This run uses the IHP SG13G2 PDK with a modified .lib file. The gates' delay, capacitance and power values were changed, so the results differ from those of the original IHP SG13G2. The other PDK files (.lef, .gds, wire RC) are unchanged.

==> src/rtl/uart_cmd_rx_if.sv <==
// Byte handshake between the UART command receiver and the auth state machine.
interface uart_cmd_rx_if;
  logic       clr_rdy;
  logic [7:0] rx_data;
  logic       rdy;
  logic       frm_err;
  logic       ovr_err;

  modport master (output clr_rdy, input rx_data, rdy, frm_err, ovr_err);
  modport slave  (input clr_rdy, output rx_data, rdy, frm_err, ovr_err);
endinterface

==> src/rtl/uart_cmd_rx.sv <==
// 8N1 UART receiver with mid-bit sampling, rdy/clr_rdy handshake and sticky
// framing/overrun flags.
module uart_cmd_rx #(
  parameter int BAUD_CYCLES = 2604
) (
  input  logic          clk,
  input  logic          rst,
  input  logic          RX,
  uart_cmd_rx_if.slave  bus
);

  localparam int BW = $clog2(BAUD_CYCLES);
  localparam logic [BW-1:0] HALF_LOAD = BW'(BAUD_CYCLES / 2 - 1);
  localparam logic [BW-1:0] FULL_LOAD = BW'(BAUD_CYCLES - 1);

  typedef enum logic [2:0] {IDLE, START, DATA, STOP, BRK} state_e;

  state_e          state_q, state_d;
  logic            rx_meta_q, rx_s_q;
  logic [BW-1:0]   bcnt_q, bcnt_d;
  logic [3:0]      bitcnt_q, bitcnt_d;
  logic [7:0]      shreg_q, shreg_d;
  logic [7:0]      rx_data_q, rx_data_d;
  logic            rdy_q, rdy_d;
  logic            frm_err_q, frm_err_d;
  logic            ovr_err_q, ovr_err_d;
  logic            bcnt_zero;
  logic            good_stop;
  logic            bad_stop;

  assign bcnt_zero = (bcnt_q == '0);
  assign good_stop = (state_q == STOP) && bcnt_zero && rx_s_q;
  assign bad_stop  = (state_q == STOP) && bcnt_zero && !rx_s_q;

  always_ff @(posedge clk or posedge rst) begin
    if (rst) begin
      state_q <= IDLE;
    end else begin
      state_q <= state_d;
    end
  end

  always_comb begin
    state_d = state_q;
    case (state_q)
      IDLE:    if (!rx_s_q) state_d = START;
      START:   if (bcnt_zero) state_d = rx_s_q ? IDLE : DATA;
      DATA:    if (bcnt_zero && (bitcnt_q == 4'd7)) state_d = STOP;
      STOP:    if (bcnt_zero) state_d = rx_s_q ? IDLE : BRK;
      BRK:     if (rx_s_q) state_d = IDLE;
      default: state_d = IDLE;
    endcase
  end

  // Flag updates give a set priority over clr_rdy so a byte landing on the
  // acknowledge edge is never lost.
  always_comb begin
    bcnt_d    = bcnt_q;
    bitcnt_d  = bitcnt_q;
    shreg_d   = shreg_q;
    rx_data_d = rx_data_q;

    case (state_q)
      IDLE: begin
        if (!rx_s_q) bcnt_d = HALF_LOAD;
      end
      START: begin
        if (bcnt_zero) begin
          bcnt_d   = FULL_LOAD;
          bitcnt_d = 4'd0;
        end else begin
          bcnt_d = bcnt_q - 1'b1;
        end
      end
      DATA: begin
        if (bcnt_zero) begin
          bcnt_d   = FULL_LOAD;
          shreg_d  = {rx_s_q, shreg_q[7:1]};
          bitcnt_d = bitcnt_q + 4'd1;
        end else begin
          bcnt_d = bcnt_q - 1'b1;
        end
      end
      STOP: begin
        if (!bcnt_zero) bcnt_d = bcnt_q - 1'b1;
      end
      default: ;
    endcase

    if (good_stop) rx_data_d = shreg_q;

    rdy_d = rdy_q;
    if (good_stop)        rdy_d = 1'b1;
    else if (bus.clr_rdy) rdy_d = 1'b0;

    ovr_err_d = ovr_err_q;
    if (good_stop && rdy_q) ovr_err_d = 1'b1;
    else if (bus.clr_rdy)   ovr_err_d = 1'b0;

    frm_err_d = frm_err_q;
    if (bad_stop)         frm_err_d = 1'b1;
    else if (bus.clr_rdy) frm_err_d = 1'b0;
  end

  always_ff @(posedge clk or posedge rst) begin
    if (rst) begin
      rx_meta_q <= 1'b1;
      rx_s_q    <= 1'b1;
      bcnt_q    <= '0;
      bitcnt_q  <= 4'd0;
      shreg_q   <= 8'h00;
      rx_data_q <= 8'h00;
      rdy_q     <= 1'b0;
      frm_err_q <= 1'b0;
      ovr_err_q <= 1'b0;
    end else begin
      rx_meta_q <= RX;
      rx_s_q    <= rx_meta_q;
      bcnt_q    <= bcnt_d;
      bitcnt_q  <= bitcnt_d;
      shreg_q   <= shreg_d;
      rx_data_q <= rx_data_d;
      rdy_q     <= rdy_d;
      frm_err_q <= frm_err_d;
      ovr_err_q <= ovr_err_d;
    end
  end

  assign bus.rx_data = rx_data_q;
  assign bus.rdy     = rdy_q;
  assign bus.frm_err = frm_err_q;
  assign bus.ovr_err = ovr_err_q;

endmodule

==> src/flat_wrapper.sv <==
// flat-port wrapper written by rule: the top's interface ports become plain ports
module uart_cmd_rx_flat 
#(
  parameter int BAUD_CYCLES = 2604
)
  (clk, rst, RX, bus_clr_rdy, bus_rx_data, bus_rdy, bus_frm_err, bus_ovr_err);
  uart_cmd_rx_if bus_i ();
  input  logic clk;
  input  logic rst;
  input  logic RX;
  input wire logic [$bits(bus_i.clr_rdy)-1:0] bus_clr_rdy;
  output wire logic [$bits(bus_i.rx_data)-1:0] bus_rx_data;
  output wire logic [$bits(bus_i.rdy)-1:0] bus_rdy;
  output wire logic [$bits(bus_i.frm_err)-1:0] bus_frm_err;
  output wire logic [$bits(bus_i.ovr_err)-1:0] bus_ovr_err;
  assign bus_i.clr_rdy = bus_clr_rdy;
  assign bus_rx_data = bus_i.rx_data;
  assign bus_rdy = bus_i.rdy;
  assign bus_frm_err = bus_i.frm_err;
  assign bus_ovr_err = bus_i.ovr_err;
  uart_cmd_rx #(.BAUD_CYCLES(BAUD_CYCLES)) u_core (.clk(clk), .rst(rst), .RX(RX), .bus(bus_i));
endmodule
==> config.mk <==
export PLATFORM = ihp-sg13g2
export DESIGN_NAME = uart_cmd_rx_flat
export DESIGN_NICKNAME = d
export VERILOG_FILES = /design/src/rtl/uart_cmd_rx_if.sv /design/src/rtl/uart_cmd_rx.sv /design/src/flat_wrapper.sv
export SDC_FILE = /design/constraint.sdc
export NUM_CORES = 1
export LEC_CHECK = 0
export ABC_AREA = 1
export BUFFER_PORTS_ARGS = -buffer_cell sg13g2_buf_2
export CAP_MARGIN = 20
export CORE_UTILIZATION = 65
export CTS_BUF_LIST = sg13g2_buf_8
export DETAILED_ROUTE_END_ITERATION = 7
export LIB_FILES = /design/modified/sg13g2_stdcell_typ_1p20V_25C.lib
export PLACE_DENSITY = 0.88
export SLEW_MARGIN = 10
export SYNTH_ARGS = -nofsm -noshare
export SYNTH_HDL_FRONTEND = slang
export SYNTH_SLANG_ARGS = --single-unit
==> constraint.sdc <==
create_clock -name clk -period 2.4 [get_ports clk]
set_clock_uncertainty 0.15 [all_clocks]
set_input_delay 0.48 -clock clk [delete_from_list [all_inputs] [get_ports clk]]
set_output_delay 0.48 -clock clk [all_outputs]
set_load 0.1 [all_outputs]
==> ihp-sg13g2_excerpts/config.mk <==
# Some lines of ihp-sg13g2/config.mk
# A value set with ?= is a default, which the design's own settings replace.
export DONT_USE_CELLS += \
sg13g2_lgcp_1 \
sg13g2_sighold \
sg13g2_slgcp_1 \
sg13g2_dfrbp_2
export IO_PLACER_V ?= Metal2
export IO_PLACER_H ?= Metal3
export CORE_MARGIN ?= 17.5
export PLACE_DENSITY ?= 0.65
export MIN_ROUTING_LAYER    ?= Metal2
export MAX_ROUTING_LAYER    ?= Metal5
==> ihp-sg13g2_excerpts/tech.lef <==
# Some lines of ihp-sg13g2/lef/sg13g2_tech.lef
LAYER Metal2
  TYPE ROUTING ;
  DIRECTION VERTICAL ;
  PITCH 0.48 ;
  WIDTH 0.20 ;
END Metal2
LAYER Metal3
  TYPE ROUTING ;
  DIRECTION HORIZONTAL ;
  PITCH 0.42 ;
  WIDTH 0.20 ;
END Metal3
LAYER Metal4
  TYPE ROUTING ;
  DIRECTION VERTICAL ;
  PITCH 0.48 ;
  WIDTH 0.20 ;
END Metal4
LAYER Metal5
  TYPE ROUTING ;
  DIRECTION HORIZONTAL ;
  PITCH 0.42 ;
  WIDTH 0.20 ;
END Metal5
# Some lines of ihp-sg13g2/lef/sg13g2_stdcell.lef
SITE CoreSite
  CLASS CORE ;
  SIZE 0.48 BY 3.78 ;
END CoreSite
==> ihp-sg13g2_excerpts/setRC.tcl <==
# Some lines of ihp-sg13g2/setRC.tcl
# kohm/um and pF/um, for estimates until the routed wires are extracted.
set_layer_rc -layer Metal2 -resistance 2.53519E-03 -capacitance 1.69121E-04
set_layer_rc -layer Metal3 -resistance 1.54329E-03 -capacitance 1.82832E-04
set_layer_rc -layer Metal4 -resistance 6.31424E-04 -capacitance 1.66454E-04
set_layer_rc -layer Metal5 -resistance 6.84051E-04 -capacitance 8.57431E-05
set_wire_rc -signal -resistance 2.07259E-03 -capacitance 1.73072E-04
set_wire_rc -clock -resistance 2.48603E-03 -capacitance 1.44812E-04
==> ihp-sg13g2_excerpts/modified/cells.lib <==
/* modified .lib (not the original values) */
/* An excerpt, not the whole library; the values are the modified ones that the flow read. It holds,
   for a selection of cell families, the type with the most instances after synthesis (run 1). Some
   cells of the worst setup path after layout (run 1) are included. Delay tables are given for some
   arcs of that path, cut to the rows and columns near its slews and loads. Where several tables fit
   an arc's edges, the slowest sets its delay; tables that set no delay on this path are left out.
   The other tables are samples, cut to their first index points. Everything else is left out. */
/* /design/modified/sg13g2_stdcell_typ_1p20V_25C.lib (modified) */
library (sg13g2_stdcell_typ_1p20V_25C) {
  delay_model : table_lookup;
  capacitive_load_unit (1,pf);
  leakage_power_unit : "1pW";
  time_unit : "1ns";
  voltage_unit : "1V";
  input_threshold_pct_fall : 50;
  input_threshold_pct_rise : 50;
  nom_voltage : 1.2;
  output_threshold_pct_fall : 50;
  output_threshold_pct_rise : 50;
  slew_lower_threshold_pct_fall : 20;
  slew_lower_threshold_pct_rise : 20;
  slew_upper_threshold_pct_fall : 80;
  slew_upper_threshold_pct_rise : 80;
  power_lut_template (POWER_7x7ds1) {
    variable_1 : input_transition_time;
    variable_2 : total_output_net_capacitance;
  }
  lu_table_template (TIMING_DELAY_7x7ds1) {
    variable_1 : input_net_transition;
    variable_2 : total_output_net_capacitance;
  }
  power_lut_template (passive_POWER_7x1ds1) {
    variable_1 : input_transition_time;
  }
  cell (sg13g2_a21oi_1) {
    area : 9.072;
    cell_leakage_power : 99.595;
    pin (Y) {
      direction : "output";
      function : "!((A1*A2)+B1)";
      timing () {
        related_pin : "A1";
        timing_sense : negative_unate;
        timing_type : combinational;
        cell_rise (TIMING_DELAY_7x7ds1) {
          index_1 ("0.0186, 0.0966");
          index_2 ("0.001, 0.0234, 0.039");
          values ( \
            "0.0286152, 0.109009, 0.163929", \
            "0.0443152, 0.128809, 0.183988" \
          );
        }
      }
      internal_power () {
        related_pin : "B1";
        rise_power (POWER_7x7ds1) {
          index_1 ("0.0186, 0.0966");
          index_2 ("0.001, 0.0234, 0.039");
          values ( \
            "0.00280007, 0.00335874, 0.00330721", \
            "0.00272585, 0.00304801, 0.00310798" \
          );
        }
      }
    }
    pin (A1) {
      direction : "input";
      capacitance : 0.00325503;
    }
    pin (A2) {
      direction : "input";
      capacitance : 0.00329345;
    }
    pin (B1) {
      direction : "input";
      capacitance : 0.00310855;
    }
  }
  cell (sg13g2_buf_1) {
    area : 7.2576;
    cell_leakage_power : 115.833;
    pin (X) {
      direction : "output";
      function : "A";
      timing () {
        related_pin : "A";
        timing_sense : positive_unate;
        timing_type : combinational;
        cell_fall (TIMING_DELAY_7x7ds1) {
          index_1 ("0.0186, 0.0966");
          index_2 ("0.001, 0.0234, 0.039");
          values ( \
            "0.0389967, 0.0798393, 0.105653", \
            "0.0632562, 0.105181, 0.131043" \
          );
        }
      }
    }
    pin (A) {
      direction : "input";
      capacitance : 0.00310084;
    }
  }
  cell (sg13g2_dfrbpq_1) {
    area : 48.9888;
    cell_leakage_power : 505.411;
    pin (Q) {
      direction : "output";
      function : "IQ";
      timing () {
        related_pin : "CLK";
        timing_sense : non_unate;
        timing_type : rising_edge;
        cell_fall (TIMING_DELAY_7x7ds1) {
          index_1 ("0.0186, 0.0966");
          index_2 ("0.001, 0.0234, 0.039");
          values ( \
            "0.128057, 0.173568, 0.202297", \
            "0.159272, 0.204888, 0.23373" \
          );
        }
      }
    }
    pin (CLK) {
      direction : "input";
      capacitance : 0.00282507;
      internal_power () {
        rise_power (passive_POWER_7x1ds1) {
          index_1 ("0.0186, 0.0966, 0.174");
          values ( \
            "0.0144713, 0.0139653, 0.0139998" \
          );
        }
      }
    }
    pin (D) {
      direction : "input";
      capacitance : 0.00144801;
    }
    pin (RESET_B) {
      direction : "input";
      capacitance : 0.00518839;
    }
    ff (IQ,IQN) {
      clear : "RESET_B'";
      clocked_on : "CLK";
      next_state : "D";
    }
  }
  cell (sg13g2_inv_1) {
    area : 5.4432;
    cell_leakage_power : 71.8236;
    pin (Y) {
      direction : "output";
      function : "!(A)";
      timing () {
        related_pin : "A";
        timing_sense : negative_unate;
        timing_type : combinational;
        cell_rise (TIMING_DELAY_7x7ds1) {
          index_1 ("0.0966, 0.174, 0.3294");
          index_2 ("0.001, 0.0234");
          values ( \
            "0.0334601, 0.106998", \
            "0.0415458, 0.135265", \
            "0.051618, 0.178993" \
          );
        }
      }
    }
    pin (A) {
      direction : "input";
      capacitance : 0.00278143;
    }
  }
  cell (sg13g2_nand2_1) {
    area : 7.2576;
    cell_leakage_power : 103.994;
    pin (Y) {
      direction : "output";
      function : "!(A*B)";
      timing () {
        related_pin : "A";
        timing_sense : negative_unate;
        timing_type : combinational;
        cell_rise (TIMING_DELAY_7x7ds1) {
          index_1 ("0.0186, 0.0966");
          index_2 ("0.001, 0.0234");
          values ( \
            "0.0170385, 0.0651452", \
            "0.0327792, 0.0971347" \
          );
        }
      }
      internal_power () {
        related_pin : "B";
        rise_power (POWER_7x7ds1) {
          index_1 ("0.0186, 0.0966");
          index_2 ("0.001, 0.0234, 0.039");
          values ( \
            "0.0017647, 0.00189817, 0.00187584", \
            "0.00162669, 0.00177502, 0.00177972" \
          );
        }
      }
    }
    pin (A) {
      direction : "input";
      capacitance : 0.00343426;
    }
    pin (B) {
      direction : "input";
      capacitance : 0.00354396;
    }
  }
  cell (sg13g2_nor2_1) {
    area : 7.2576;
    cell_leakage_power : 83.7527;
    pin (Y) {
      direction : "output";
      function : "!(A+B)";
    }
    pin (A) {
      direction : "input";
      capacitance : 0.00291905;
    }
    pin (B) {
      direction : "input";
      capacitance : 0.0028023;
    }
  }
  cell (sg13g2_nor2_2) {
    area : 10.8864;
    pin (Y) {
      direction : "output";
      function : "!(A+B)";
      timing () {
        related_pin : "A";
        timing_sense : negative_unate;
        timing_type : combinational;
        cell_rise (TIMING_DELAY_7x7ds1) {
          index_1 ("0.0186, 0.0966");
          index_2 ("0.001, 0.0234");
          values ( \
            "0.0433341, 0.116823", \
            "0.0690009, 0.150588" \
          );
        }
      }
    }
    pin (A) {
      direction : "input";
      capacitance : 0.00557119;
    }
    pin (B) {
      direction : "input";
      capacitance : 0.00538015;
    }
  }
  cell (sg13g2_o21ai_1) {
    area : 9.072;
    cell_leakage_power : 192.493;
    pin (Y) {
      direction : "output";
      function : "!((A1+A2)*B1)";
      timing () {
        related_pin : "B1";
        timing_sense : negative_unate;
        timing_type : combinational;
        when : "(!A1 * A2)";
        cell_fall (TIMING_DELAY_7x7ds1) {
          index_1 ("0.0186, 0.0966");
          index_2 ("0.001, 0.0234, 0.039");
          values ( \
            "0.0232047, 0.09532, 0.144161", \
            "0.0390022, 0.125328, 0.174903" \
          );
        }
      }
    }
    pin (A1) {
      direction : "input";
      capacitance : 0.00421444;
    }
    pin (A2) {
      direction : "input";
      capacitance : 0.00417575;
    }
    pin (B1) {
      direction : "input";
      capacitance : 0.00401204;
    }
  }
  cell (sg13g2_xnor2_1) {
    area : 14.5152;
    cell_leakage_power : 334.999;
    pin (Y) {
      direction : "output";
      function : "!(A^B)";
      timing () {
        related_pin : "A";
        timing_sense : non_unate;
        timing_type : combinational;
        cell_rise (TIMING_DELAY_7x7ds1) {
          index_1 ("0.0186, 0.0966, 0.174");
          index_2 ("0.001, 0.0234");
          values ( \
            "0.0337256, 0.115577", \
            "0.0508014, 0.135521", \
            "0.0614093, 0.152748" \
          );
        }
      }
    }
    pin (A) {
      direction : "input";
      capacitance : 0.00517205;
    }
    pin (B) {
      direction : "input";
      capacitance : 0.00468125;
    }
  }
}
The following results are with the modified .lib, not the original.
## Use of the excerpt's cells after synthesis (run 1)

Cells by type:

| library cell | count | area (um2) |
|---|---|---|
| nand2_1 | 58 | 420.9 |
| dfrbpq_1 | 40 | 1959.6 |
| inv_1 | 36 | 196.0 |
| a21oi_1 | 26 | 235.9 |
| o21ai_1 | 14 | 127.0 |
| xnor2_1 | 8 | 116.1 |
| nor2_1 | 7 | 50.8 |
| buf_1 | 3 | 21.8 |
| nor2_2 | 2 | 21.8 |
| other types (12) | 38 | 402.8 |
| total | 232 | 3552.6 |

## Worst setup path after layout (run 1), arc by arc

With extracted wires. A load is pins plus wire; the timer also models wire resistance, so a delay can differ from the table's value at that load.

| launch | value |
|---|---|
| path kind | register to register |
| clock arrival at the launching flip-flop | 0.1289 ns |

Arcs:

| library cell | timing arc | edges | input wire delay (ns) | input transition (ns) | fanout | load (pF) | cell delay (ns) | arrival at the output (ns) |
|---|---|---|---|---|---|---|---|---|
| dfrbpq_1 | CLK to Q | rise to fall | 0.0000 | 0.0191 | 4 | 0.0191 | 0.1650 | 0.2939 |
| nor2_2 | A to Y | fall to rise | 0.0001 | 0.0550 | 4 | 0.0190 | 0.1172 | 0.4111 |
| nand4_1 | A to Y | rise to fall | 0.0001 | 0.1052 | 3 | 0.0126 | 0.1372 | 0.5484 |
| inv_1 | A to Y | fall to rise | 0.0001 | 0.1306 | 1 | 0.0038 | 0.0471 | 0.5956 |
| nand4_1 | A to Y | rise to fall | 0.0000 | 0.0366 | 3 | 0.0138 | 0.1248 | 0.7204 |
| inv_1 | A to Y | fall to rise | 0.0001 | 0.1357 | 1 | 0.0043 | 0.0497 | 0.7703 |
| nand4_1 | A to Y | rise to fall | 0.0000 | 0.0386 | 3 | 0.0173 | 0.1465 | 0.9169 |
| nor2_2 | B to Y | fall to rise | 0.0002 | 0.1625 | 5 | 0.0314 | 0.2008 | 1.1179 |
| nand2_2 | A to Y | rise to fall | 0.0008 | 0.1753 | 5 | 0.0226 | 0.0969 | 1.2156 |
| buf_1 | A to X | fall to fall | 0.0002 | 0.0765 | 8 | 0.0350 | 0.1175 | 1.3333 |
| buf_1 | A to X | fall to fall | 0.0006 | 0.0843 | 7 | 0.0307 | 0.1131 | 1.4470 |
| nand2_1 | A to Y | fall to rise | 0.0002 | 0.0746 | 1 | 0.0086 | 0.0487 | 1.4959 |
| o21ai_1 | B1 to Y | rise to fall | 0.0001 | 0.0399 | 1 | 0.0046 | 0.0396 | 1.5355 |

| end of the path | value |
|---|---|
| arrival time | 1.5356 ns |
| required time | 2.2810 ns |
| path slack | 0.7454 ns |

The following results are with the modified .lib, not the original.
==> run_summary.xml, run 1 <==
<?xml version="1.0" encoding="UTF-8"?>
<metrics>
  <group name="global_routing">
    <metric name="globalRoute.totalOverflow" unit="">0</metric>
    <metric name="track_usage" unit="%">7.00</metric>
    <metric name="pin_count_of_the_biggest_net_entering_global_routing" unit="">9</metric>
    <metric name="initial_antenna_violation_count" unit="">0</metric>
    <metric name="grt_pass1_vias" unit="">1580</metric>
    <metric name="grt_pass1_wl" unit="mm">9.32</metric>
  </group>
  <group name="logic_synthesis">
    <metric name="post_synth_inst_count" unit="">232</metric>
    <metric name="post_synth_instance_area" unit="um2">3550</metric>
    <metric name="synth_seq_cells" unit="">40</metric>
    <metric name="synth_sequential_area_ratio" unit="%">55.2</metric>
    <metric name="syn_avg_cell_area" unit="um2">15.3</metric>
    <metric name="synth.net_count" unit="">236</metric>
    <metric name="synth_cell_type_count" unit="">21</metric>
    <metric name="number_of_warning_messages_in_the_yosys_log" unit="">1</metric>
  </group>
  <group name="drt">
    <metric name="ant_nets" unit="">0</metric>
    <metric name="dr.first_iter.drc_count" unit="">175</metric>
    <metric name="detail_route.wl_per_cell" unit="um">21.0</metric>
    <metric name="avgViaCountPerCell" unit="">6.06</metric>
    <metric name="drt_first_pass_iters" unit="">4</metric>
    <metric name="vias" unit="">1582</metric>
    <metric name="total_detailed_routing_wirelength" unit="mm">5.47</metric>
    <metric name="route.detailed.drc" unit="">0</metric>
  </group>
  <group name="clocking">
    <metric name="cts_inserted_buffers" unit="">9</metric>
    <metric name="cts.htree.levels" unit="">3</metric>
    <metric name="clock_tree.buffer_depth" unit="">2</metric>
    <metric name="cts_resizes" unit="">0</metric>
    <metric name="tritoncts" unit="">done</metric>
    <metric name="worst_setup_hold_path_clk_slew" unit="ps">20</metric>
    <metric name="cts-hold-fix-buffers" unit="">0</metric>
    <metric name="clock-sinks" unit="">40</metric>
    <metric name="clock_latency" unit="ps">130</metric>
    <metric name="cts_setup_buffers" unit="">0</metric>
    <metric name="clock-root-buffer" unit="">sg13g2_buf_8</metric>
  </group>
  <group name="worst_setup_path">
    <metric name="crit_required" unit="ps">2280</metric>
    <metric name="path_delay_family" unit="">simple AND/OR/NAND/NOR gates</metric>
    <metric name="worst_setup_path_start_kind" unit="">flop</metric>
    <metric name="crit_arrival" unit="ps">1540</metric>
    <metric name="slowest_delay" unit="ps">200</metric>
    <metric name="cp_endpoint_kind" unit="">flop</metric>
    <metric name="crit_path_cell_trace" unit="">nor2_2 &gt; nand4_1 &gt; inv_1 &gt; nand4_1 &gt; inv_1 &gt; nand4_1 &gt; nor2_2 &gt; nand2_2 &gt; buf_1 &gt; buf_1 &gt; nand2_1 &gt; o21ai_1</metric>
    <metric name="worst-path-max-fanout" unit="">8</metric>
    <metric name="critical_path_buf_inv_count" unit="">4</metric>
    <metric name="crit_slowest_cell" unit="">sg13g2_nor2_2</metric>
    <metric name="worst_r2r_startpoint" unit="">u_core.bcnt_q[0]</metric>
    <metric name="reg2regPathDepth" unit="">12</metric>
    <metric name="critical-path-top-cell-by-count" unit="">sg13g2_nand4_1</metric>
    <metric name="r2r_slack" unit="ps">750</metric>
    <metric name="setup_cp_type" unit="">reg2reg</metric>
    <metric name="rr_endpoint" unit="">u_core.shreg_q[2]</metric>
  </group>
  <group name="power">
    <metric name="power.switching_fraction" unit="%">20.2</metric>
    <metric name="power.switching" unit="uW">477</metric>
    <metric name="irDropWorstVdd" unit="mV">3.67</metric>
    <metric name="power.combinational.fraction" unit="%">15.8</metric>
    <metric name="power.share.sequential" unit="%">59.8</metric>
    <metric name="intPower" unit="mW">1.89</metric>
    <metric name="pwr_density_cell" unit="nW/um2">602</metric>
    <metric name="leakage" unit="nW">119</metric>
    <metric name="total_power" unit="mW">2.36</metric>
    <metric name="pwr-share-clk" unit="%">24.4</metric>
  </group>
  <group name="die">
    <metric name="die_w" unit="um">109</metric>
    <metric name="core_area" unit="um2">5270</metric>
    <metric name="tap-cell-count" unit="">0</metric>
    <metric name="design.die.area" unit="um2">11900</metric>
    <metric name="core.rowCount" unit="">19</metric>
    <metric name="initial_utilization" unit="%">67.4</metric>
    <metric name="die_height" unit="um">109</metric>
    <metric name="ioPinCount" unit="">15</metric>
  </group>
  <group name="timing">
    <metric name="layout_worst_path_cycle_share" unit="%">68.9</metric>
    <metric name="setup_total_negative_slack" unit="ps">0</metric>
    <metric name="post_route_minimum_period" unit="ps">1650</metric>
    <metric name="slew_headroom" unit="%">84.3</metric>
    <metric name="max_clock_freq" unit="MHz">604</metric>
    <metric name="grt_setup_unrepaired" unit="">no</metric>
    <metric name="final-max-slew-violation-count" unit="">0</metric>
    <metric name="report.final.hold_viol_count" unit="">0</metric>
    <metric name="max_fanout_violation_count" unit="">0</metric>
    <metric name="tightestPinTransition" unit="ps">393</metric>
    <metric name="setup_viol" unit="">0</metric>
    <metric name="final_critical_path_setup_slack" unit="ps">745</metric>
  </group>
  <group name="cells_and_area">
    <metric name="layout_common_cells" unit="">58 x sg13g2_nand2_1, 40 x sg13g2_dfrbpq_1, 36 x sg13g2_inv_1</metric>
    <metric name="final_util" unit="%">74.4</metric>
    <metric name="final_nets" unit="">267</metric>
    <metric name="seqCellArea" unit="um2">1960</metric>
    <metric name="multiInputGateArea" unit="um2">1350</metric>
    <metric name="fillCellCount" unit="">232</metric>
    <metric name="diodes" unit="">0</metric>
    <metric name="layout_commonest_cell" unit="">sg13g2_nand2_1</metric>
    <metric name="drive_gt1_share" unit="%">10.7</metric>
    <metric name="finish.cell_count_without_fillers" unit="">261</metric>
    <metric name="synthToLayoutAreaGrowth" unit="%">10.5</metric>
  </group>
  <group name="worst_hold_path">
    <metric name="holdPathStages" unit="">0</metric>
    <metric name="timing.hold.worst.class" unit="">reg2reg</metric>
    <metric name="timing.hold.worst_endpoint" unit="">u_core.rx_s_q</metric>
    <metric name="holdCritStartpoint" unit="">u_core.rx_meta_q</metric>
  </group>
  <group name="job">
    <metric name="maxCapViolations" unit="">0</metric>
  </group>
  <group name="placed_design">
    <metric name="dp_slack" unit="ps">815</metric>
    <metric name="place.port_buffers" unit="">14</metric>
    <metric name="globalplace.congestion" unit="">0.449</metric>
    <metric name="placed_cell_count" unit="">252</metric>
    <metric name="detailed_place_hpwl" unit="mm">4.15</metric>
  </group>
  <group name="status">
    <metric name="status" unit="">finished clean</metric>
  </group>
</metrics>
==> worst max-delay path by stage <==
stage / from / endpoint / slack [ps] / cells after the start
detailed placement: u_core.bcnt_q[0] / u_core.shreg_q[2] / 810 / 12
floorplan: rst / u_core.bcnt_q[0] / 1020 / 1
CTS: u_core.bcnt_q[0] / u_core.shreg_q[2] / 750 / 12
global route: u_core.bcnt_q[0] / u_core.shreg_q[2] / 590 / 12
finish: u_core.bcnt_q[0] / u_core.shreg_q[2] / 750 / 12
global placement: u_core.bcnt_q[0] / u_core.shreg_q[6] / 900 / 11
==> kinds of logic after synthesis <==
logic type	synth area share, %
DFF	55.2
buffers and inverters	6.79
AOI/OAI and AO/OA	10.9
and+or+nand+nor	23.4
xor gates and xnor gates	3.68
==> state kept, by name, indices dropped and copies added, names as in the netlist <==
signal / count
u_core.bcnt_q: 12
u_core.bus.rx_data: 8
u_core.shreg_q: 8
u_core.bitcnt_q: 4
u_core.state_q: 3
u_core.bus.frm_err: 1
u_core.bus.ovr_err: 1
u_core.bus.rdy: 1
u_core.rx_meta_q: 1
u_core.rx_s_q: 1
==> power groups by stage <==
stage	sequential, mW	clock (mW)	combinational, mW
floorplan	1.41	0	0.294
global placement	1.42	0	0.355
detailed placement	1.42	0	0.368
CTS	1.41	0.583	0.371
global route	1.42	0.610	0.424
finish	1.41	0.577	0.372
==> metrics by stage <==
step | cell area (um2) | hold slack [ps]
after CTS | 3930 | 8.94
after global routing | 3930 | 17.0
after detailed placement | 3710 | 4.59
final | 3930 | 8.39
after global placement | 3710 | 2.09
after floorplan | 3550 | 1.74
==> worst register-to-register path, stage by stage (launching register included) <==
cell	delay, ps
sg13g2_dfrbpq_1	160
sg13g2_nor2_2	120
sg13g2_nand4_1	140
sg13g2_inv_1	50
sg13g2_nand4_1	120
sg13g2_inv_1	50
sg13g2_nand4_1	150
sg13g2_nor2_2	200
sg13g2_nand2_2	100
sg13g2_buf_1	120
sg13g2_buf_1	110
sg13g2_nand2_1	50
sg13g2_o21ai_1	40
==> final cells by class <==
class	count	area share, %
sequential	40	49.9
timing repair buffer	25	5.27
multi-input combinational	151	34.4
clock buffer	9	5.41
inverter	36	4.99
==> metal layers <==
layer	routed length [um]	global-route usage, %
Metal2	3040	19.4
Metal3	2210	9.95
Metal4	225	0
Metal5	0	0
==> synthesized netlist by cell type (all sizes together) <==
cell    number  area (um2)
nand2       60         443
dfrbpq      40        1960
inv         36         196
a21oi       26         236
nand4       15         163
o21ai       14         127
nand3        9        81.6
nor2         9        72.6
xnor2        8         116
buf          5        45.4
nand2b       3        27.2
a21o         2        25.4
nor2b        2        21.8
nand3b       1        12.7
nor4         1        10.9
xor2         1        14.5
No activity file was read; power rests on OpenSTA's default activity.
==> run 2, diff against run 1 <==
--- a/config.mk
+++ b/config.mk
@@ -8,11 +8,11 @@
 export ABC_AREA = 1
 export BUFFER_PORTS_ARGS = -buffer_cell sg13g2_buf_2
 export CAP_MARGIN = 20
-export CORE_UTILIZATION = 65
+export CORE_UTILIZATION = 60
 export CTS_BUF_LIST = sg13g2_buf_8
 export DETAILED_ROUTE_END_ITERATION = 7
 export LIB_FILES = /design/modified/sg13g2_stdcell_typ_1p20V_25C.lib
-export PLACE_DENSITY = 0.88
+export PLACE_DENSITY = 0.82
 export SLEW_MARGIN = 10
 export SYNTH_ARGS = -nofsm -noshare
 export SYNTH_HDL_FRONTEND = slang
==> constraint.sdc (replaced) <==
create_clock -name clk -period 1.6 [get_ports clk]
set_clock_uncertainty 0.15 [all_clocks]
set_input_delay 0.32 -clock clk [delete_from_list [all_inputs] [get_ports clk]]
set_output_delay 0.32 -clock clk [all_outputs]
set_load 0.1 [all_outputs]
The following results are with the modified .lib, not the original.
==> run_summary.xml, run 2 (same netlist as run 1, synthesis figures left out) <==
<?xml version="1.0" encoding="UTF-8"?>
<metrics>
  <group name="worst_setup_path">
    <metric name="crit_path_cell_trace" unit="">nor2_2 &gt; nand4_1 &gt; inv_1 &gt; nand4_1 &gt; inv_1 &gt; nand4_1 &gt; nor2_2 &gt; buf_2 &gt; nand2_2 &gt; buf_1 &gt; o21ai_1</metric>
    <metric name="worst-path-max-fanout" unit="">6</metric>
    <metric name="critical_path_buf_inv_count" unit="">4</metric>
    <metric name="stages_on_the_worst_setup_path" unit="">11</metric>
    <metric name="worst_r2r_startpoint" unit="">u_core.bcnt_q[0]</metric>
    <metric name="worst_setup_path_start_kind" unit="">flop</metric>
    <metric name="path_delay_family" unit="">simple AND/OR/NAND/NOR gates</metric>
    <metric name="crit_required" unit="ps">1480</metric>
    <metric name="cp-startpoint" unit="">u_core.bcnt_q[0]</metric>
    <metric name="crit_slowest_cell" unit="">sg13g2_nand4_1</metric>
    <metric name="endpoint_of_the_worst_setup_timing_path" unit="">u_core.shreg_q[0]</metric>
    <metric name="r2r_slack" unit="ps">130</metric>
    <metric name="reg2regPathDepth" unit="">11</metric>
    <metric name="rr_endpoint" unit="">u_core.shreg_q[0]</metric>
    <metric name="critical-path-top-cell-by-count" unit="">sg13g2_nand4_1</metric>
    <metric name="crit_arrival" unit="ps">1340</metric>
    <metric name="slowest_delay" unit="ps">170</metric>
    <metric name="setup_cp_type" unit="">reg2reg</metric>
    <metric name="cp_endpoint_kind" unit="">flop</metric>
  </group>
  <group name="drt">
    <metric name="avgViaCountPerCell" unit="">5.90</metric>
    <metric name="vias" unit="">1622</metric>
    <metric name="total_detailed_routing_wirelength" unit="mm">5.78</metric>
    <metric name="metal4_length" unit="um">249</metric>
    <metric name="drt_first_pass_iters" unit="">4</metric>
    <metric name="detailroute.wirelength.metal3" unit="mm">2.46</metric>
    <metric name="detail_route.wl_per_cell" unit="um">21.0</metric>
    <metric name="route.detailed.drc" unit="">0</metric>
    <metric name="ant_nets" unit="">0</metric>
    <metric name="routedLengthmetal2" unit="mm">3.06</metric>
    <metric name="dr.first_iter.drc_count" unit="">153</metric>
  </group>
  <group name="worst_hold_path">
    <metric name="timing.hold.worst.class" unit="">reg2reg</metric>
    <metric name="holdCritStartpoint" unit="">u_core.rx_meta_q</metric>
  </group>
  <group name="placed_design">
    <metric name="place.port_buffers" unit="">14</metric>
    <metric name="globalplace.congestion" unit="">0.464</metric>
    <metric name="detailed_place_hpwl" unit="mm">4.16</metric>
    <metric name="placed_area" unit="um2">3760</metric>
  </group>
  <group name="clocking">
    <metric name="cts_inserted_buffers" unit="">9</metric>
    <metric name="tritoncts" unit="">done</metric>
    <metric name="clock-sinks" unit="">40</metric>
    <metric name="clock_tree.buffer_depth" unit="">2</metric>
    <metric name="cts.htree.levels" unit="">3</metric>
    <metric name="worst_setup_hold_path_clk_slew" unit="ps">20</metric>
    <metric name="clock-root-buffer" unit="">sg13g2_buf_8</metric>
    <metric name="clock_latency" unit="ps">130</metric>
  </group>
  <group name="power">
    <metric name="leakage" unit="nW">126</metric>
    <metric name="power.share.sequential" unit="%">59.4</metric>
    <metric name="pwr-share-clk" unit="%">24.5</metric>
    <metric name="pwr_density_cell" unit="nW/um2">882</metric>
    <metric name="power.switching_fraction" unit="%">20.3</metric>
    <metric name="intPower" unit="mW">2.84</metric>
    <metric name="irDropWorstVdd" unit="mV">6.52</metric>
    <metric name="power.switching" unit="uW">725</metric>
    <metric name="power.combinational.fraction" unit="%">16.1</metric>
  </group>
  <group name="die">
    <metric name="die_w" unit="um">112</metric>
    <metric name="core_area" unit="um2">5480</metric>
    <metric name="die_height" unit="um">112</metric>
    <metric name="core.rowCount" unit="">19</metric>
    <metric name="ioPinCount" unit="">15</metric>
    <metric name="initial_utilization" unit="%">64.8</metric>
    <metric name="design.die.area" unit="um2">12500</metric>
    <metric name="tap-cell-count" unit="">0</metric>
  </group>
  <group name="global_routing">
    <metric name="pin_count_of_the_biggest_net_entering_global_routing" unit="">9</metric>
    <metric name="track_usage" unit="%">6.90</metric>
    <metric name="initial_antenna_violation_count" unit="">0</metric>
    <metric name="grt_pass1_wl" unit="mm">9.63</metric>
    <metric name="grt_pass1_vias" unit="">1634</metric>
    <metric name="globalRoute.totalOverflow" unit="">0</metric>
  </group>
  <group name="cells_and_area">
    <metric name="final_util" unit="%">73.8</metric>
    <metric name="drive_gt1_share" unit="%">12.7</metric>
    <metric name="synthToLayoutAreaGrowth" unit="%">13.9</metric>
    <metric name="max_ffs_per_register" unit="">12</metric>
    <metric name="layout_common_cells" unit="">58 x sg13g2_nand2_1, 40 x sg13g2_dfrbpq_1, 36 x sg13g2_inv_1</metric>
    <metric name="final_nets" unit="">281</metric>
    <metric name="diodes" unit="">0</metric>
    <metric name="layout_commonest_cell" unit="">sg13g2_nand2_1</metric>
    <metric name="finish.instance_area" unit="um2">4050</metric>
    <metric name="registers.top_by_ff_count" unit="">u_core.bcnt_q</metric>
  </group>
  <group name="timing">
    <metric name="setup_total_negative_slack" unit="ps">0</metric>
    <metric name="whs" unit="ps">9.81</metric>
    <metric name="tightestPinTransition" unit="ps">227</metric>
    <metric name="final-max-slew-violation-count" unit="">0</metric>
    <metric name="layout_worst_path_cycle_share" unit="%">91.7</metric>
    <metric name="max_fanout_violation_count" unit="">0</metric>
    <metric name="slew_headroom" unit="%">90.9</metric>
    <metric name="max_clock_freq" unit="MHz">681</metric>
    <metric name="setup_viol" unit="">0</metric>
    <metric name="report.final.hold_viol_count" unit="">0</metric>
    <metric name="post_route_minimum_period" unit="ps">1470</metric>
  </group>
  <group name="job">
    <metric name="maxCapViolations" unit="">0</metric>
  </group>
  <group name="status">
    <metric name="status" unit="">finished clean</metric>
  </group>
</metrics>
[run 2: changes by cell type in the layout (fill, tap and decap cells not counted), sizes merged]
cell	previous run	this run
buf	34	48
[run 2: worst reg2reg max path, stage delays in order, from the launching register on]
cell             delay (ps)
sg13g2_dfrbpq_1         160
sg13g2_nor2_2           120
sg13g2_nand4_1          170
sg13g2_inv_1             50
sg13g2_nand4_1          120
sg13g2_inv_1             50
sg13g2_nand4_1          130
sg13g2_nor2_2            90
sg13g2_buf_2             80
sg13g2_nand2_2           80
sg13g2_buf_1            110
sg13g2_o21ai_1           70
[run 2: power by group through the flow]
stage / clock (mW) / sequential (mW) / combinational [mW]
2_1_floorplan: 0 / 2.11 / 0.441
3_3_place_gp: 0 / 2.13 / 0.547
3_5_place_dp: 0 / 2.13 / 0.556
4_1_cts: 0.887 / 2.12 / 0.559
5_1_grt: 0.929 / 2.13 / 0.661
6_report: 0.876 / 2.12 / 0.574
[run 2: through the flow]
stage | power (mW) | worst slack [ps] | cells
2_1_floorplan | 2.55 | 316 | 232
3_3_place_gp | 2.67 | 166 | 257
3_5_place_dp | 2.69 | 78.7 | 257
4_1_cts | 3.57 | 68.9 | 266
5_1_grt | 3.72 | -0.0812 | 275
6_report | 3.57 | 133 | 275
[run 2: metal layers]
metal	up-vias	global-route usage, %	share of wire [%]
Metal5	-	0	0.24
Metal4	2	0	4.3
Metal3	38	10.5	43
Metal2	703	18.1	53
Metal1	879	-	-
[run 2: cell type report]
cell class              count  area [um2]
clock buffers               9         212
flip-flops and latches     40        1960
repair buffers             39         325
fillers                   243        1430
multi-input cells         151        1360
inverters                  36         196
[run 2: worst min path at each step]
stage,endpoint,cells after the start
after floorplan,u_core.rx_s_q,0
after global placement,u_core.rx_s_q,0
after detailed placement,u_core.rx_s_q,0
after CTS,u_core.rx_s_q,0
after global routing,u_core.rx_s_q,0
final,u_core.rx_s_q,0
[run 2: timing repair]
item	4_1_cts	5_1_grt
endpoints found under the setup margin	0	29
endpoints found under the hold margin	0	0
hold buffers	0	0
resized for setup	0	3
setup buffers	0	9
==> run 3, diff against run 2 <==
--- a/config.mk
+++ b/config.mk
@@ -8,11 +8,11 @@
 export ABC_AREA = 1
 export BUFFER_PORTS_ARGS = -buffer_cell sg13g2_buf_2
 export CAP_MARGIN = 20
-export CORE_UTILIZATION = 60
+export CORE_UTILIZATION = 50
 export CTS_BUF_LIST = sg13g2_buf_8
 export DETAILED_ROUTE_END_ITERATION = 7
 export LIB_FILES = /design/modified/sg13g2_stdcell_typ_1p20V_25C.lib
-export PLACE_DENSITY = 0.82
+export PLACE_DENSITY = 0.7
 export SLEW_MARGIN = 10
 export SYNTH_ARGS = -nofsm -noshare
 export SYNTH_HDL_FRONTEND = slang
The following results are with the modified .lib, not the original.
==> run_summary.xml, run 3 (same netlist as run 1, synthesis figures left out) <==
<?xml version="1.0" encoding="UTF-8"?>
<metrics>
  <group name="status">
    <metric name="status" unit="">finished clean</metric>
  </group>
  <group name="global_routing">
    <metric name="grt_pass1_wl" unit="mm">9.30</metric>
    <metric name="grt_pass1_vias" unit="">1623</metric>
    <metric name="initial_antenna_violation_count" unit="">0</metric>
    <metric name="track_usage" unit="%">5.85</metric>
    <metric name="globalRoute.totalOverflow" unit="">0</metric>
    <metric name="pin_count_of_the_biggest_net_entering_global_routing" unit="">9</metric>
  </group>
  <group name="worst_setup_path">
    <metric name="worst-path-max-fanout" unit="">8</metric>
    <metric name="critical-path-top-cell-by-count" unit="">sg13g2_nand4_1</metric>
    <metric name="stages_on_the_worst_setup_path" unit="">11</metric>
    <metric name="slowest_delay" unit="ps">160</metric>
    <metric name="crit_arrival" unit="ps">1380</metric>
    <metric name="endpoint_of_the_worst_setup_timing_path" unit="">u_core.shreg_q[5]</metric>
    <metric name="crit_path_cell_trace" unit="">nor2_2 &gt; nand4_1 &gt; inv_1 &gt; nand4_1 &gt; inv_1 &gt; nand4_1 &gt; nor2_2 &gt; nand2_2 &gt; buf_2 &gt; nor2_1 &gt; a21oi_1</metric>
    <metric name="worst_setup_path_start_kind" unit="">flop</metric>
    <metric name="path_delay_family" unit="">simple AND/OR/NAND/NOR gates</metric>
    <metric name="cp-startpoint" unit="">u_core.bcnt_q[1]</metric>
    <metric name="critical_path_buf_inv_count" unit="">3</metric>
    <metric name="reg2regPathDepth" unit="">11</metric>
    <metric name="r2r_slack" unit="ps">110</metric>
    <metric name="crit_slowest_cell" unit="">sg13g2_dfrbpq_1</metric>
    <metric name="worst_r2r_startpoint" unit="">u_core.bcnt_q[1]</metric>
    <metric name="setup_cp_type" unit="">reg2reg</metric>
    <metric name="rr_endpoint" unit="">u_core.shreg_q[5]</metric>
    <metric name="cp_endpoint_kind" unit="">flop</metric>
    <metric name="crit_required" unit="ps">1490</metric>
  </group>
  <group name="placed_design">
    <metric name="detailed_place_hpwl" unit="mm">4.16</metric>
    <metric name="placed_cell_count" unit="">258</metric>
    <metric name="globalplace.congestion" unit="">0.456</metric>
    <metric name="place.port_buffers" unit="">14</metric>
  </group>
  <group name="timing">
    <metric name="report.final.hold_viol_count" unit="">0</metric>
    <metric name="setup_viol" unit="">0</metric>
    <metric name="max_clock_freq" unit="MHz">669</metric>
    <metric name="grt_setup_unrepaired" unit="">no</metric>
    <metric name="post_route_minimum_period" unit="ps">1490</metric>
    <metric name="max_fanout_violation_count" unit="">0</metric>
    <metric name="layout_worst_path_cycle_share" unit="%">93.4</metric>
    <metric name="setup_total_negative_slack" unit="ps">0</metric>
    <metric name="slew_headroom" unit="%">90.9</metric>
    <metric name="final-max-slew-violation-count" unit="">0</metric>
    <metric name="tightestPinTransition" unit="ps">228</metric>
  </group>
  <group name="cells_and_area">
    <metric name="diodes" unit="">0</metric>
    <metric name="registers.top_by_ff_count" unit="">u_core.bcnt_q</metric>
    <metric name="final_util" unit="%">60.3</metric>
    <metric name="layout_commonest_cell" unit="">sg13g2_nand2_1</metric>
    <metric name="finish.cell_count_without_fillers" unit="">273</metric>
    <metric name="final_nets" unit="">279</metric>
    <metric name="layout_common_cells" unit="">58 x sg13g2_nand2_1, 40 x sg13g2_dfrbpq_1, 36 x sg13g2_inv_1</metric>
    <metric name="synthToLayoutAreaGrowth" unit="%">13.2</metric>
    <metric name="drive_gt1_share" unit="%">11.4</metric>
    <metric name="max_ffs_per_register" unit="">12</metric>
  </group>
  <group name="job">
    <metric name="maxCapViolations" unit="">0</metric>
  </group>
  <group name="die">
    <metric name="design.die.area" unit="um2">14200</metric>
    <metric name="initial_utilization" unit="%">53.3</metric>
    <metric name="ioPinCount" unit="">15</metric>
    <metric name="core.rowCount" unit="">21</metric>
    <metric name="die_w" unit="um">119</metric>
    <metric name="die_height" unit="um">119</metric>
    <metric name="tap-cell-count" unit="">0</metric>
    <metric name="core_area" unit="um2">6670</metric>
  </group>
  <group name="clocking">
    <metric name="cts_inserted_buffers" unit="">9</metric>
    <metric name="clock_latency" unit="ps">130</metric>
    <metric name="cts.htree.levels" unit="">3</metric>
    <metric name="tritoncts" unit="">done</metric>
    <metric name="cts-hold-fix-buffers" unit="">0</metric>
    <metric name="clock-sinks" unit="">40</metric>
    <metric name="clock-root-buffer" unit="">sg13g2_buf_8</metric>
    <metric name="worst_setup_hold_path_clk_slew" unit="ps">20</metric>
    <metric name="clock_tree.buffer_depth" unit="">2</metric>
  </group>
  <group name="drt">
    <metric name="route.detailed.drc" unit="">0</metric>
    <metric name="total_detailed_routing_wirelength" unit="mm">5.43</metric>
    <metric name="ant_nets" unit="">0</metric>
    <metric name="dr.first_iter.drc_count" unit="">86</metric>
    <metric name="avgViaCountPerCell" unit="">5.96</metric>
    <metric name="drt_first_pass_iters" unit="">4</metric>
    <metric name="vias" unit="">1628</metric>
    <metric name="detail_route.wl_per_cell" unit="um">19.9</metric>
  </group>
  <group name="power">
    <metric name="pwr_density_cell" unit="nW/um2">886</metric>
    <metric name="irDropWorstVdd" unit="mV">7.36</metric>
    <metric name="leakage" unit="nW">203</metric>
    <metric name="total_power" unit="mW">3.56</metric>
  </group>
  <group name="worst_hold_path">
    <metric name="timing.hold.worst.class" unit="">reg2reg</metric>
  </group>
</metrics>
run 3: worst min path at each step:
stage                           from       endpoint  slack, ps  cells after the start
global route        u_core.rx_meta_q  u_core.rx_s_q         20                      0
finish              u_core.rx_meta_q  u_core.rx_s_q          9                      0
CTS                 u_core.rx_meta_q  u_core.rx_s_q         10                      0
detailed placement  u_core.rx_meta_q  u_core.rx_s_q          8                      0
floorplan           u_core.rx_meta_q  u_core.rx_s_q          2                      0
global placement    u_core.rx_meta_q  u_core.rx_s_q          3                      0
run 3: timing repair:
item | in CTS | in global routing
setup buffers | 0 | 6
endpoints found under the setup margin | 0 | 30
endpoints found under the hold margin | 0 | 0
gates resized for setup | 0 | 2
run 3: final cells by class:
class	instances	area, um2
clock buffers	9	212
fillers	367	2650
inverters	36	196
multi-input cells	151	1360
flip-flops and latches	40	1960
repair buffers	37	298
run 3: report_power, final:
group	internal [mW]	switching, mW	total (mW)
logic	0.199	0.374	0.573
clock network	0.603	0.269	0.872
registers	2.04	0.0769	2.12
total	2.84	0.720	3.56
run 3: metal layers:
metal	global-route usage (%)	wire, um	vias to the layer above
Metal5	0	0	-
Metal1	-	-	870
Metal4	0.0999	131	0
Metal3	9.25	2500	33
Metal2	14.7	2800	725
run 3: through the flow:
stage / cell area (um2) / hold WS, ps / setup WS [ps]
finish: 4020 / 9.46 / 106
global route: 4020 / 20.6 / 1.48
CTS: 3970 / 12.4 / 36.7
detailed placement: 3760 / 7.58 / 51.2
global placement: 3760 / 2.84 / 127
floorplan: 3550 / 1.74 / 316
run 3: worst register-to-register path, delay by kind of cell (launching register included):
kind	cells	stage delay, ps
buf+inv	3	210
simple gates	7	860
flops	1	160
compound gates	1	20
